This design was run with a modified .lib file in place of the original IHP SG13G2 PDK's. Gate delays, capacitances and power were changed (see the excerpt below), so these are not the results of the original IHP SG13G2. The PDK's .lef, .gds and wire RC files are unchanged.

`src/rtl/word_serializer.sv`:
```
// Parallel-to-serial unloader: captures a WIDTH-bit word and streams it out LSB beat first
// over a valid/ready handshake. Define WORD_SERIALIZER_SKID_EN for a one-word holding register.
module word_serializer #(
    parameter int WIDTH = 32,
    parameter int BEAT  = 8
) (
    input  logic                    Clk,
    input  logic                    Reset,
    input  logic                    LD_EN,
    input  logic signed [WIDTH-1:0] Data_In,
    output logic                    Ld_Ready,
    output logic [BEAT-1:0]         Beat_Out,
    output logic                    Beat_Valid,
    input  logic                    Beat_Ready,
    output logic                    Beat_Last,
    output logic [15:0]             Words_Sent
);

    localparam int NBEATS = WIDTH / BEAT;
    localparam int IDX_W  = (NBEATS > 1) ? $clog2(NBEATS) : 1;
    localparam logic [IDX_W-1:0] LAST_IDX = IDX_W'(NBEATS - 1);

    typedef enum logic {IDLE, SHIFT} state_t;

    state_t             state_q, state_d;
    logic [WIDTH-1:0]   sh_q, sh_d;
    logic [IDX_W-1:0]   idx_q, idx_d;
    logic [15:0]        words_q, words_d;
    logic               load, xfer, is_last;

`ifdef WORD_SERIALIZER_SKID_EN
    logic [WIDTH-1:0]   skid_q, skid_d;
    logic               skid_full_q, skid_full_d;

    assign Ld_Ready = !skid_full_q;
`else
    assign Ld_Ready = (state_q == IDLE);
`endif

    // Handshake outputs decode registered state only; Beat_Ready never reaches them.
    assign Beat_Valid = (state_q == SHIFT);
    assign Beat_Out   = Beat_Valid ? sh_q[BEAT-1:0] : '0;
    assign Beat_Last  = Beat_Valid && (idx_q == LAST_IDX);
    assign Words_Sent = words_q;

    assign load    = LD_EN && Ld_Ready;
    assign xfer    = Beat_Valid && Beat_Ready;
    assign is_last = (idx_q == LAST_IDX);

    always_comb begin
        // NOTE: every variable gets a default first so no path through the case infers a latch.
        state_d = state_q;
        sh_d    = sh_q;
        idx_d   = idx_q;
        words_d = words_q;
`ifdef WORD_SERIALIZER_SKID_EN
        skid_d      = skid_q;
        skid_full_d = skid_full_q;
`endif
        case (state_q)
            IDLE: begin
                if (load) begin
                    sh_d    = $unsigned(Data_In);
                    idx_d   = '0;
                    state_d = SHIFT;
                end
            end
            SHIFT: begin
                if (xfer && !is_last) begin
                    sh_d  = sh_q >> BEAT;
                    idx_d = idx_q + IDX_W'(1);
                end
`ifdef WORD_SERIALIZER_SKID_EN
                if (xfer && is_last) begin
                    words_d = words_q + 16'd1;
                    idx_d   = '0;
                    if (skid_full_q) begin
                        sh_d        = skid_q;
                        skid_full_d = 1'b0;
                    end else if (load) begin
                        sh_d = $unsigned(Data_In);
                    end else begin
                        state_d = IDLE;
                    end
                end else if (load) begin
                    skid_d      = $unsigned(Data_In);
                    skid_full_d = 1'b1;
                end
`else
                if (xfer && is_last) begin
                    words_d = words_q + 16'd1;
                    state_d = IDLE;
                end
`endif
            end
            default: state_d = IDLE;
        endcase
    end

    // NOTE: state registers use non-blocking assignments; the comb block above uses blocking.
    always_ff @(posedge Clk or negedge Reset) begin
        if (!Reset) begin
            state_q <= IDLE;
            sh_q    <= '0;
            idx_q   <= '0;
            words_q <= '0;
`ifdef WORD_SERIALIZER_SKID_EN
            skid_full_q <= 1'b0;
`endif
        end else begin
            state_q <= state_d;
            sh_q    <= sh_d;
            idx_q   <= idx_d;
            words_q <= words_d;
`ifdef WORD_SERIALIZER_SKID_EN
            skid_full_q <= skid_full_d;
`endif
        end
    end

`ifdef WORD_SERIALIZER_SKID_EN
    // NOTE: pure data storage needs no reset; skid_full_q alone says whether it is meaningful.
    always_ff @(posedge Clk) begin
        skid_q <= skid_d;
    end
`endif

endmodule

```
`config.mk`:
```
export PLATFORM = ihp-sg13g2
export DESIGN_NAME = word_serializer
export DESIGN_NICKNAME = d
export VERILOG_FILES = /design/src/rtl/word_serializer.sv
export SDC_FILE = /design/constraint.sdc
export NUM_CORES = 1
export LEC_CHECK = 0
export ABC_AREA = 0
export BUFFER_PORTS_ARGS = -buffer_cell sg13g2_buf_2
export CAP_MARGIN = 20
export CELL_PAD_IN_SITES_DETAIL_PLACEMENT = 0
export CELL_PAD_IN_SITES_GLOBAL_PLACEMENT = 1
export CORE_MARGIN = 22
export CORE_UTILIZATION = 42
export CTS_CLUSTER_SIZE = 7
export DETAILED_ROUTE_END_ITERATION = 16
export LIB_FILES = /design/modified/sg13g2_stdcell_typ_1p20V_25C.lib
export PLACE_DENSITY = 0.78
export RECOVER_POWER = 100
export SLEW_MARGIN = 20
export SYNTH_ARGS = -nofsm -noshare
export SYNTH_HDL_FRONTEND = slang
export SYNTH_SLANG_ARGS = --single-unit
```
`constraint.sdc`:
```
create_clock -name Clk -period 1 [get_ports Clk]
set_input_delay 0.2 -clock Clk [delete_from_list [all_inputs] [get_ports Clk]]
set_output_delay 0.2 -clock Clk [all_outputs]
set_load 0.005 [all_outputs]
```
`ihp-sg13g2_excerpts/config.mk`:
```
# Some lines of ihp-sg13g2/config.mk
# A value set with ?= is a default, which the design's own settings replace.
export DONT_USE_CELLS += \
sg13g2_lgcp_1 \
sg13g2_sighold \
sg13g2_slgcp_1 \
sg13g2_dfrbp_2
export CORE_MARGIN ?= 17.5
export PLACE_DENSITY ?= 0.65
export MIN_ROUTING_LAYER    ?= Metal2
export MAX_ROUTING_LAYER    ?= Metal5
```
`ihp-sg13g2_excerpts/tech.lef`:
```
# Some lines of ihp-sg13g2/lef/sg13g2_tech.lef
LAYER Metal2
  TYPE ROUTING ;
  DIRECTION VERTICAL ;
  PITCH 0.48 ;
  WIDTH 0.20 ;
END Metal2
LAYER Metal3
  TYPE ROUTING ;
  DIRECTION HORIZONTAL ;
  PITCH 0.42 ;
  WIDTH 0.20 ;
END Metal3
LAYER Metal4
  TYPE ROUTING ;
  DIRECTION VERTICAL ;
  PITCH 0.48 ;
  WIDTH 0.20 ;
END Metal4
LAYER Metal5
  TYPE ROUTING ;
  DIRECTION HORIZONTAL ;
  PITCH 0.42 ;
  WIDTH 0.20 ;
END Metal5
# Some lines of ihp-sg13g2/lef/sg13g2_stdcell.lef
SITE CoreSite
  CLASS CORE ;
  SIZE 0.48 BY 3.78 ;
END CoreSite
```
`ihp-sg13g2_excerpts/setRC.tcl`:
```
# Some lines of ihp-sg13g2/setRC.tcl
# kohm/um and pF/um, for estimates until the routed wires are extracted.
set_layer_rc -layer Metal2 -resistance 2.53519E-03 -capacitance 1.69121E-04
set_layer_rc -layer Metal3 -resistance 1.54329E-03 -capacitance 1.82832E-04
set_layer_rc -layer Metal4 -resistance 6.31424E-04 -capacitance 1.66454E-04
set_layer_rc -layer Metal5 -resistance 6.84051E-04 -capacitance 8.57431E-05
set_wire_rc -signal -resistance 2.07259E-03 -capacitance 1.73072E-04
set_wire_rc -clock -resistance 2.48603E-03 -capacitance 1.44812E-04
```
`ihp-sg13g2_excerpts/modified/cells.lib`:
```
/* Modified .lib (not the original IHP SG13G2 values) */
/* An excerpt, not the whole library; the values are the modified ones that the flow read. It holds,
   for a selection of cell families, the type with the most total area after synthesis of the first
   run. It also covers part of the worst setup path after layout of the first run. Some of that
   path's arcs have their delay table, with only the index points near the path's slews and loads.
   Further tables are examples, with their first few index points only. Other cells, attributes and
   tables are omitted. */
/* /design/modified/sg13g2_stdcell_typ_1p20V_25C.lib (modified) */
library (sg13g2_stdcell_typ_1p20V_25C) {
  delay_model : table_lookup;
  capacitive_load_unit (1,pf);
  leakage_power_unit : "1pW";
  time_unit : "1ns";
  voltage_unit : "1V";
  nom_voltage : 1.2;
  power_lut_template (POWER_7x7ds1) {
    variable_1 : input_transition_time;
    variable_2 : total_output_net_capacitance;
  }
  lu_table_template (TIMING_DELAY_7x7ds1) {
    variable_1 : input_net_transition;
    variable_2 : total_output_net_capacitance;
  }
  power_lut_template (passive_POWER_7x1ds1) {
    variable_1 : input_transition_time;
  }
  cell (sg13g2_a21oi_1) {
    area : 9.072;
    cell_leakage_power : 141.951;
    pin (Y) {
      direction : "output";
      function : "!((A1*A2)+B1)";
      timing () {
        related_pin : "A1";
        timing_sense : negative_unate;
        timing_type : combinational;
        cell_rise (TIMING_DELAY_7x7ds1) {
          index_1 ("0.0186, 0.0966");
          index_2 ("0.001, 0.0234");
          values ( \
            "0.0253315, 0.0964996", \
            "0.0392298, 0.114027" \
          );
        }
      }
    }
    pin (A1) {
      direction : "input";
      capacitance : 0.00316462;
    }
    pin (A2) {
      direction : "input";
      capacitance : 0.00320196;
    }
    pin (B1) {
      direction : "input";
      capacitance : 0.0030222;
    }
  }
  cell (sg13g2_and2_1) {
    area : 9.072;
    cell_leakage_power : 99.0792;
    pin (X) {
      direction : "output";
      function : "(A*B)";
      timing () {
        related_pin : "A";
        timing_sense : positive_unate;
        timing_type : combinational;
        cell_rise (TIMING_DELAY_7x7ds1) {
          index_1 ("0.0186, 0.0966");
          index_2 ("0.001, 0.0234");
          values ( \
            "0.051712, 0.105364", \
            "0.07682, 0.131231" \
          );
        }
      }
      internal_power () {
        related_pin : "B";
        rise_power (POWER_7x7ds1) {
          index_1 ("0.0186, 0.0966");
          index_2 ("0.001, 0.0234");
          values ( \
            "0.0116016, 0.0121991", \
            "0.0112355, 0.0117704" \
          );
        }
      }
    }
    pin (A) {
      direction : "input";
      capacitance : 0.00239001;
    }
    pin (B) {
      direction : "input";
      capacitance : 0.00238395;
    }
  }
  cell (sg13g2_buf_1) {
    area : 7.2576;
    cell_leakage_power : 105.904;
    pin (X) {
      direction : "output";
      function : "A";
      timing () {
        related_pin : "A";
        timing_sense : positive_unate;
        timing_type : combinational;
        cell_rise (TIMING_DELAY_7x7ds1) {
          index_1 ("0.0186, 0.0966");
          index_2 ("0.001, 0.0234, 0.039, 0.0648");
          values ( \
            "0.0412517, 0.0957114, 0.13188, 0.19158", \
            "0.0688687, 0.123859, 0.160086, 0.219693" \
          );
        }
      }
    }
    pin (A) {
      direction : "input";
      capacitance : 0.00196915;
    }
  }
  cell (sg13g2_dfrbpq_1) {
    area : 48.9888;
    cell_leakage_power : 357.361;
    pin (Q) {
      direction : "output";
      function : "IQ";
      timing () {
        related_pin : "CLK";
        timing_sense : non_unate;
        timing_type : rising_edge;
        cell_rise (TIMING_DELAY_7x7ds1) {
          index_1 ("0.0186, 0.0966, 0.174");
          index_2 ("0.0234, 0.039");
          values ( \
            "0.117425, 0.140382", \
            "0.137642, 0.160661", \
            "0.151182, 0.174196" \
          );
        }
      }
    }
    pin (CLK) {
      direction : "input";
      capacitance : 0.00268659;
      internal_power () {
        rise_power (passive_POWER_7x1ds1) {
          index_1 ("0.0186, 0.0966, 0.174");
          values ( \
            "0.0186691, 0.0180162, 0.0180609" \
          );
        }
      }
    }
    pin (D) {
      direction : "input";
      capacitance : 0.00137703;
    }
    pin (RESET_B) {
      direction : "input";
      capacitance : 0.00493406;
    }
    ff (IQ,IQN) {
      clear : "RESET_B'";
      clocked_on : "CLK";
      next_state : "D";
    }
  }
  cell (sg13g2_inv_1) {
    area : 5.4432;
    cell_leakage_power : 57.3329;
    pin (Y) {
      direction : "output";
      function : "!(A)";
      timing () {
        related_pin : "A";
        timing_sense : negative_unate;
        timing_type : combinational;
        cell_rise (TIMING_DELAY_7x7ds1) {
          index_1 ("0.0186, 0.0966");
          index_2 ("0.001, 0.0234, 0.039");
          values ( \
            "0.0119275, 0.0492402, 0.0743195", \
            "0.0231034, 0.0738798, 0.0999584" \
          );
        }
      }
    }
    pin (A) {
      direction : "input";
      capacitance : 0.00249468;
    }
  }
  cell (sg13g2_mux2_1) {
    area : 18.144;
    cell_leakage_power : 211.852;
    pin (X) {
      direction : "output";
      function : "(!S*A0)+(S*A1)";
      timing () {
        related_pin : "A0";
        timing_sense : positive_unate;
        timing_type : combinational;
        cell_rise (TIMING_DELAY_7x7ds1) {
          index_1 ("0.0186, 0.0966, 0.174");
          index_2 ("0.001, 0.0234");
          values ( \
            "0.0396589, 0.0751092", \
            "0.0574862, 0.0931036", \
            "0.0696176, 0.105683" \
          );
        }
      }
    }
    pin (A0) {
      direction : "input";
      capacitance : 0.00275274;
    }
    pin (A1) {
      direction : "input";
      capacitance : 0.00285576;
    }
    pin (S) {
      direction : "input";
      capacitance : 0.00499981;
    }
  }
  cell (sg13g2_nand2_1) {
    area : 7.2576;
    cell_leakage_power : 69.8712;
    pin (Y) {
      direction : "output";
      function : "!(A*B)";
      timing () {
        related_pin : "A";
        timing_sense : negative_unate;
        timing_type : combinational;
        cell_rise (TIMING_DELAY_7x7ds1) {
          index_1 ("0.0186, 0.0966");
          index_2 ("0.001, 0.0234");
          values ( \
            "0.0120405, 0.046036", \
            "0.023164, 0.0686419" \
          );
        }
      }
    }
    pin (A) {
      direction : "input";
      capacitance : 0.00279935;
    }
    pin (B) {
      direction : "input";
      capacitance : 0.00288878;
    }
  }
  cell (sg13g2_nor4_2) {
    area : 21.7728;
    cell_leakage_power : 219.489;
    pin (Y) {
      direction : "output";
      function : "!(A+B+C+D)";
      timing () {
        related_pin : "A";
        timing_sense : negative_unate;
        timing_type : combinational;
        cell_rise (TIMING_DELAY_7x7ds1) {
          index_1 ("0.0186, 0.0966, 0.174");
          index_2 ("0.001, 0.0468, 0.078");
          values ( \
            "0.0956354, 0.332058, 0.490625", \
            "0.117528, 0.354423, 0.513559", \
            "0.13185, 0.371222, 0.530539" \
          );
        }
      }
    }
    pin (A) {
      direction : "input";
      capacitance : 0.00610441;
    }
    pin (B) {
      direction : "input";
      capacitance : 0.00606019;
    }
    pin (C) {
      direction : "input";
      capacitance : 0.00601238;
    }
    pin (D) {
      direction : "input";
      capacitance : 0.00586601;
    }
  }
  cell (sg13g2_o21ai_1) {
    area : 9.072;
    cell_leakage_power : 72.1848;
    pin (Y) {
      direction : "output";
      function : "!((A1+A2)*B1)";
      timing () {
        related_pin : "A1";
        timing_sense : negative_unate;
        timing_type : combinational;
        cell_rise (TIMING_DELAY_7x7ds1) {
          index_1 ("0.0186, 0.0966");
          index_2 ("0.001, 0.0234");
          values ( \
            "0.0534732, 0.178902", \
            "0.0762786, 0.204826" \
          );
        }
      }
      internal_power () {
        related_pin : "B1";
        rise_power (POWER_7x7ds1) {
          index_1 ("0.0186, 0.0966, 0.174");
          index_2 ("0.001, 0.0234, 0.039");
          values ( \
            "0.00255469, 0.00332939, 0.00331789", \
            "0.00232333, 0.00297335, 0.00303214", \
            "0.00254701, 0.00275514, 0.00296083" \
          );
        }
      }
    }
    pin (A1) {
      direction : "input";
      capacitance : 0.00367499;
    }
    pin (A2) {
      direction : "input";
      capacitance : 0.00364125;
    }
    pin (B1) {
      direction : "input";
      capacitance : 0.0034985;
    }
  }
  cell (sg13g2_xnor2_1) {
    area : 14.5152;
    cell_leakage_power : 181.133;
    pin (Y) {
      direction : "output";
      function : "!(A^B)";
      timing () {
        related_pin : "A";
        timing_sense : non_unate;
        timing_type : combinational;
        cell_rise (TIMING_DELAY_7x7ds1) {
          index_1 ("0.0186, 0.0966");
          index_2 ("0.001, 0.0234");
          values ( \
            "0.0478686, 0.164045", \
            "0.0721053, 0.192353" \
          );
        }
      }
    }
    pin (A) {
      direction : "input";
      capacitance : 0.00455365;
    }
    pin (B) {
      direction : "input";
      capacitance : 0.00412153;
    }
  }
}
```
# results with the modified .lib
# Word-level counts from Yosys, hierarchy flattened
# Index checks and enable logic that the tools add are counted.
[totals]
reg_bits = 51
output_inout_bits = 27
[op_classes]
n_addsub = 2
n_eq_ne = 3
muxes = 10
bitwise_logic = 1
n_reduce_logical = 8
[op_table]
columns = ["cell", "n"]
rows = [
  ["2-to-1 mux 32 bit", 2],
  ["one-hot mux 32 bit (2 select lines)", 1],
  ["adder 16 x 1 -> 16 bit (second input constant)", 1],
  ["2-to-1 mux 8 bit", 1],
  ["logical AND 1 bit", 5],
  ["2-to-1 mux 2 bit", 2],
  ["!= test 2 x 1 -> 1 bit (second input constant)", 2],
  ["one-hot mux 2 bit (2 select lines)", 1],
  ["AND reduction 2 bit", 2],
  ["adder 2 x 1 -> 2 bit (second input constant)", 1],
  ["== test 2 bit (second input constant)", 1],
  ["2-to-1 mux 1 bit", 2],
  ["one-hot mux 1 bit (2 select lines)", 1],
  ["logical NOT 1 bit", 1],
  ["inverter 1 bit", 1],
]

# Logic depth before layout (Yosys ltp)
# Gate-level depths: netlist of the first run.
[logic_depth]
ltp_word = 5
depth_mapped = 7
mapped_depth_nobuf = 4

# Least setup slack after synthesis of the first run
# No wires, ideal clock.
[synth_timing]
kind = "input to register"
startpoint = "in Beat_Ready"
endpoint = "reg words_q[14], in the netlist Words_Sent[14]"
setup_ns = 0.064
t_arrival_ns = 0.727
path_slack_ns = 0.209
path_stages = 4
path_buffers = 0
cell_sequence = "nand4_1 nor4_2 nand4_1 xnor2_1"
[synth_between]
elab_chain_len = 3
[synth_lines]
columns = ["element", "line", "source"]
rows = [
  ["start: declaration", "14", "input logic Beat_Ready,"],
  ["logical AND 1 bit", "47", "assign xfer = Beat_Valid && Beat_Ready;"],
  ["logical AND 1 bit", "90", "if (xfer && is_last) begin"],
  ["AND reduction 2 bit (no line)", "--", ""],
  ["end signal: assignment", "114", "words_q <= words_d;"],
  ["end: declaration", "28", "logic [15:0] words_q, words_d;"],
]
# Every way passes these cells.
# A chain may end at the register's enable or synchronous reset.

# Worst setup path in the final report of the first run
[layout_timing]
startpoint = "reg state_q, in the netlist Beat_Valid"
endpoint = "out Beat_Out[7]"
[layout_between]
elab_chain_len = 1
[layout_lines]
columns = ["element", "line", "source"]
rows = [
  ["start: declaration", "25", "state_t state_q, state_d;"],
  ["start signal: assignment", "111", "state_q <= state_d;"],
  ["2-to-1 mux 8 bit", "42", "assign Beat_Out = Beat_Valid ? sh_q[BEAT-1:0] : '0;"],
  ["end: declaration", "12", "output logic [BEAT-1:0] Beat_Out,"],
]
# Every way passes these cells.

# Cells and area after synthesis of the first run, for the excerpt's cell types
[synth_cell_usage]
columns = ["cell_type", "n", "area_um2"]
rows = [
  ["dfrbpq_1", 51, 2498.4],
  ["and2_1", 35, 317.5],
  ["o21ai_1", 27, 244.9],
  ["a21oi_1", 25, 226.8],
  ["nand2_1", 28, 203.2],
  ["xnor2_1", 11, 159.7],
  ["buf_1", 10, 72.6],
  ["inv_1", 13, 70.8],
  ["nor4_2", 1, 21.8],
  ["mux2_1", 1, 18.1],
  ["types not in the excerpt (12)", 33, 382.5],
  ["all cells", 235, 4216.4],
]

# Cell delays on the worst setup path of the routed design of the first run
# Extracted parasitics: loads include the wires, and delays are computed at the effective capacitance, not at the whole load.
[layout_path_start]
kind = "register to output"
launch_clock_arrival_ns = 0.1803
[layout_path_arcs]
columns = ["cell_type", "arc", "edges", "input_wire_delay_ns", "in_slew_ns", "fanout", "output_load_pF", "cell_delay_ns", "out_arrival_ns"]
rows = [
  ["dfrbpq_1", "CLK -> Q", "rise -> rise", 0.0000, 0.0396, 8, 0.0357, 0.1406, 0.3209],
  ["buf_1", "A -> X", "rise -> rise", 0.0001, 0.0795, 7, 0.0263, 0.1242, 0.4452],
  ["buf_1", "A -> X", "rise -> rise", 0.0004, 0.0942, 5, 0.0185, 0.1107, 0.5563],
  ["and2_1", "A -> X", "rise -> rise", 0.0002, 0.0693, 1, 0.0027, 0.0721, 0.6286],
  ["buf_1", "A -> X", "rise -> rise", 0.0000, 0.0206, 1, 0.0086, 0.0602, 0.6889],
]
[layout_capture]
t_arrival_ns = 0.6890
required_ns = 0.8000
path_slack_ns = 0.1110

# results with the modified .lib
==> results of run 1 <==
==> logic make-up (layout without fill, tap and decap cells) <==
group	count (synthesis)	in the layout	synth area share (%)
AOI/OAI and AO/OA	60	60	13.25
DFF	51	51	59.26
buffers and inverters	25	118	4.174
xor gates and xnor gates	16	16	5.508
and+or+nand+nor	82	82	17.39
muxes	1	1	0.4303
==> cell type report <==
class	count	share of cell area, %
inverter	13	1.419
clock buffer	9	2.619
sequential	51	50.09
clock inverter	5	0.5457
timing repair buffer	91	14.48
multi-input combinational	159	30.85
==> layout by cell type (no fill, tap or decap) <==
| cell | n |
|---|---|
| nor2_1 | 2 |
| nor4_2 | 1 |
| and2_1 | 35 |
| dfrbpq_1 | 51 |
| nor3_1 | 1 |
| mux2_1 | 1 |
| a21oi_1 | 25 |
| o21ai_1 | 27 |
| buf_4 | 9 |
| nand3_1 | 6 |
| and4_1 | 3 |
| buf_1 | 57 |
| xor2_1 | 5 |
| xnor2_1 | 11 |
| a22oi_1 | 8 |
| nand2b_1 | 1 |
| nand2_1 | 28 |
| inv_1 | 18 |
| nor2b_2 | 1 |
| nand4_1 | 4 |
| buf_2 | 34 |
==> flip-flops by register name, summed over array words and instances, names as in the netlist <==
register / count
sh_q: 32
Words_Sent: 16
idx_q: 2
Beat_Valid: 1
==> per-layer routing <==
layer   share of wire, %  up-vias  global-route usage [%]
Metal2                56      752                   13.63
Metal3                44        8                   8.292
Metal4              0.43        0                       0
Metal5                 0        -                       0
Metal1                 -     1012                       -
==> worst register-to-register path: stages (launching register included) <==
cell and delay, ns:
dfrbpq_1 0.14, nand4_1 0.13, nor2_1 0.22, and4_1 0.17
xor2_1 0.08
==> through the flow <==
stage,power (mW),worst slack (ns)
CTS,9.296,0.07697
global placement,8.429,0.1244
floorplan,7.807,0.2091
detailed placement,8.471,0.06694
finish,9.143,0.1110
global route,9.548,0.01738
==> final timing paths <==
check                            start        endpoint  slack, ns  cells after the start
setup / recovery            Beat_Valid     Beat_Out[7]       0.11                      4
hold / removal             Data_In[31]        sh_q[31]       0.13                      3
setup reg to reg            Beat_Valid   Words_Sent[9]       0.20                      4
hold reg to reg               sh_q[29]        sh_q[29]       0.15                      2
max in group asynchronous        Reset         sh_q[8]       0.39                      3
min in group asynchronous        Reset  Words_Sent[11]       0.21                      1
==> power breakdown <==
| group | internal (mW) | switching, mW |
|---|---|---|
| clock network | 0.426 | 0.424 |
| registers | 6.25 | 0.245 |
| logic | 0.909 | 0.892 |
| total | 7.58 | 1.56 |
==> metrics.txt, run 1 <==
Root Buffer=buf_4; final setup vio count=0; # IOs=63; total track usage=5.317%; Metal4 wire length=33 µm; max-slew violation count=0; Max FO, Critical Path=8; register area share after synthesis=59.26%; via count=1772; Post-Route WL=7686 µm; Highest Clock Rate=1.125 GHz; post-layout util=50.83%; Area contributors post-synth=dfrbpq_1, and2_1, o21ai_1; HPWL after detailed placement=6167 µm; CTS H-Tree Depth=3; Crit path buffers/inverters=3; Worst path top cell family by delay=buffers and inverters; Clock transition at path regs=0.04 ns; Die Wd=144.2 µm; setup_tns=0 ns; post-CTS sizing=0; # diodes=0; share of layout cells above drive strength 1=13.72%; Hold WS=0.1307 ns; maxcap violations=0; Die ar.=20790 µm²; setup bufs post-CTS=0; CTS Buffer Depth=2; Yosys top cell by area=dfrbpq_1; Multi-input gate area=1539 µm²; final instance area=4988 µm²; CTS tree=built; max-fanout violation count=0; GP Congestion=0.5012; Yosys Warn Count=1; Die Y=144.2 µm; syn nets=271; DRC=0; number of global-route vias before repair=1972; top cells by count, synth=dfrbpq_1, and2_1, nand2_1, o21ai_1, a21oi_1; I/O Buffers=62; grt ovf=0; Via-to-Cell Ratio=5.402; cells after synthesis=235; endpoint type of the worst setup path=output pin; Filler cells=594; leakage power=369.1 nW; initial core utilization=42.97%; Min Clock Period, post-route=0.8890 ns; Setup crit start kind=flop; Routed Antenna Nets=0; Fin. Hold Viols=0; Register Area=2498 µm²; Worst slew margin=89.78%; Routed Metal3 length=3367 µm; Worst Tran Pin Value=0.2561 ns; slowest CP cell=dfrbpq_1; skew final=0.003702 ns; crit path kind=reg2out; clk sinks=51; Post-Syn Area=4217 µm²; PD cells=1833 nW/µm²; WL per Instance=23.43 µm; placed cells=314; nets=361; Hold Path Class=in2reg; area of the core=9812 µm²; cts-stage hold buffer count=0; CP peak stage delay=0.14 ns; initial antenna violation count=0; WP data arrival=0.69 ns; Yosys top cell area share=59.26%; Tcrit/Tclk final=88.90%; most common cell in the netlist=dfrbpq_1; number of DRC markers in iteration 0=63; Mapped Avg Cell Area=17.94 µm²; Layout area overhead=18.29%; crit path cell chain=buf_1 > buf_1 > and2_1 > buf_1; largest net degree at the start of global routing=9; fin cells=328; RSZ-0062 raised after global routing=false; Routed Metal2 length=4286 µm; DRT Pass-1 Iters=4; #FFs+latches synth=51; peak supply drop=16210 µV; status=finished clean; first-pass GRT wire length=12380 µm; Post-synth top flop=dfrbpq_1; # rows=26; # Taps=0; CP required=0.80 ns; Unique masters post-synth=22; Worst path most repeated cell=buf_1; total placed instance area=4888 µm²; cts bufs inserted=9; Clk Latency, worst-skew pair=0.18 ns
(Power assumes the default switching activity.)
==> inputs of run 2 (changes only) <==
Settings changed: CORE_UTILIZATION 42 to 35, PLACE_DENSITY 0.78 to 0.66.
# results with the modified .lib
==> run 2 against run 1 <==
Effect of this change: sequential power about the same; first-iteration DRC count decreased by 35%; register-to-register slack worse by 0.04 ns; total power is 0.52% higher; via count barely moved; hold slack lost 0.0011 ns; critical endpoint unchanged; largest cell class unchanged; clock power decreased by 0.7%; sequential share of layout area fell by 0.51 points; wire length is 3.6% higher; flip-flop and latch count stayed put; cell count up 2.1%; global-route usage down 0.59 points.
==> metrics.txt, run 2 (synthesis results as in run 1) <==
status=finished clean; Routed Metal3 length=3689 µm; Routed Antenna Nets=0; initial core utilization=36.40%; Top reg by flops=sh_q; Post-Route WL=7965 µm; DRT Pass-1 Iters=4; number of DRC markers in iteration 0=41; crit path kind=reg2out; total track usage=4.726%; cts bufs inserted=9; CTS Buffer Depth=2; Die Y=153.8 µm; Clock transition at path regs=0.04 ns; Setup crit start kind=flop; # IOs=63; Hold Path Class=in2reg; Metal4 wire length=5 µm; Cells on Worst Hold Path=3; # diodes=0; max reg flops=32; via count=1771; Die Wd=153.8 µm; RSZ-0062 raised after global routing=false; Layout area overhead=19.49%; grt ovf=0; DR top layer=Metal4; Via-to-Cell Ratio=5.287; largest net degree at the start of global routing=9; # rows=28; HPWL after detailed placement=6498 µm; Tcrit/Tclk final=85.78%; WL per Instance=23.78 µm; clk sinks=51; GP Congestion=0.5120; Highest Clock Rate=1.166 GHz; nets=368; Root Buffer=buf_4; skew final=0.002108 ns; CTS H-Tree Depth=3; first-pass GRT wire length=12260 µm; CTS tree=built; maxcap violations=0; commonest non-fill, non-tap cells in the layout=buf_1, dfrbpq_1, buf_2; max-slew violation count=0; Routed Metal2 length=4269 µm; setup_tns=0 ns; placed cells=321; Max FO, Critical Path=8; WP data arrival=0.66 ns; post-layout util=43.50%; I/O Buffers=62; Worst Tran Pin Value=0.2658 ns; Die ar.=23640 µm²; final setup vio count=0; DRC=0; area of the core=11580 µm²; Clk Latency, worst-skew pair=0.18 ns; PD cells=1824 nW/µm²; share of layout cells above drive strength 1=13.73%; commonest non-fill, non-tap cell in the layout=buf_1; Worst slew margin=89.40%; Min Clock Period, post-route=0.8578 ns; initial antenna violation count=0; Filler cells=748; Register-to-Register Path Depth=7; CP required=0.80 ns; fin cells=335; # Taps=0; max-fanout violation count=0; Fin. Hold Viols=0; endpoint type of the worst setup path=output pin; leakage power=498.3 nW; peak supply drop=10510 µV; number of global-route vias before repair=1983
run 2: changes by cell type in the layout (fill, tap and decap cells not counted):
cell / delta
buf_1: +5
buf_2: +2
nor2b_1: +1
nor2b_2: -1
run 2: critical path: stages, from the launching register on:
cell and delay [ns]:
dfrbpq_1 0.13, buf_2 0.11, buf_1 0.10, and2_1 0.07, buf_1 0.06
run 2: stage by stage:
step	hold WS (ns)	setup WS, ns	total power [mW]	instance area, µm²
4_1_cts	0.1180	0.06418	9.362	5100
2_1_floorplan	0.1397	0.2091	7.807	4217
3_3_place_gp	0.1440	0.1190	8.509	4942
6_report	0.1296	0.1422	9.190	5039
3_5_place_dp	0.1462	0.09850	8.542	4942
5_1_grt	0.1135	0.04901	9.578	5039
run 2: layout make-up:
cell class | count | area (µm²) | share of cell area (%)
clock inverter | 5 | 27.22 | 0.5402
multi-input combinational | 159 | 1535 | 30.46
clock buffer | 9 | 130.6 | 2.593
sequential | 51 | 2498 | 49.59
timing repair buffer | 98 | 776.6 | 15.41
inverter | 13 | 70.76 | 1.404
run 2: report_power, final:
group          internal (mW)  switching, mW
Sequential              6.25          0.241
Combinational          0.948          0.909
Clock                  0.426          0.419
run 2: routing by layer:
metal / global-route usage, % / up-vias
Metal2: 11.58 / 738
Metal5: 0 / -
Metal3: 7.754 / 6
Metal4: 0 / 0
Metal1: - / 1027
run 2: path summary, 6_finish.rpt:
kind	start	endpoint	slack, ns
worst max-delay path	Beat_Valid	Beat_Out[7]	0.14
worst min-delay path	Data_In[29]	sh_q[29]	0.13
worst max register to register	Beat_Valid	sh_q[8]	0.16
worst min register to register	sh_q[26]	sh_q[26]	0.15
max in group asynchronous	Reset	sh_q[0]	0.47
min in group asynchronous	Reset	Words_Sent[11]	0.23
run 2: what timing repair did:
action                                  CTS  global route
hold buffers                              0             0
endpoints found under the hold margin     0             0
gates resized for setup                   0             1
endpoints found under the setup margin    0             1
setup buffers                             0             0
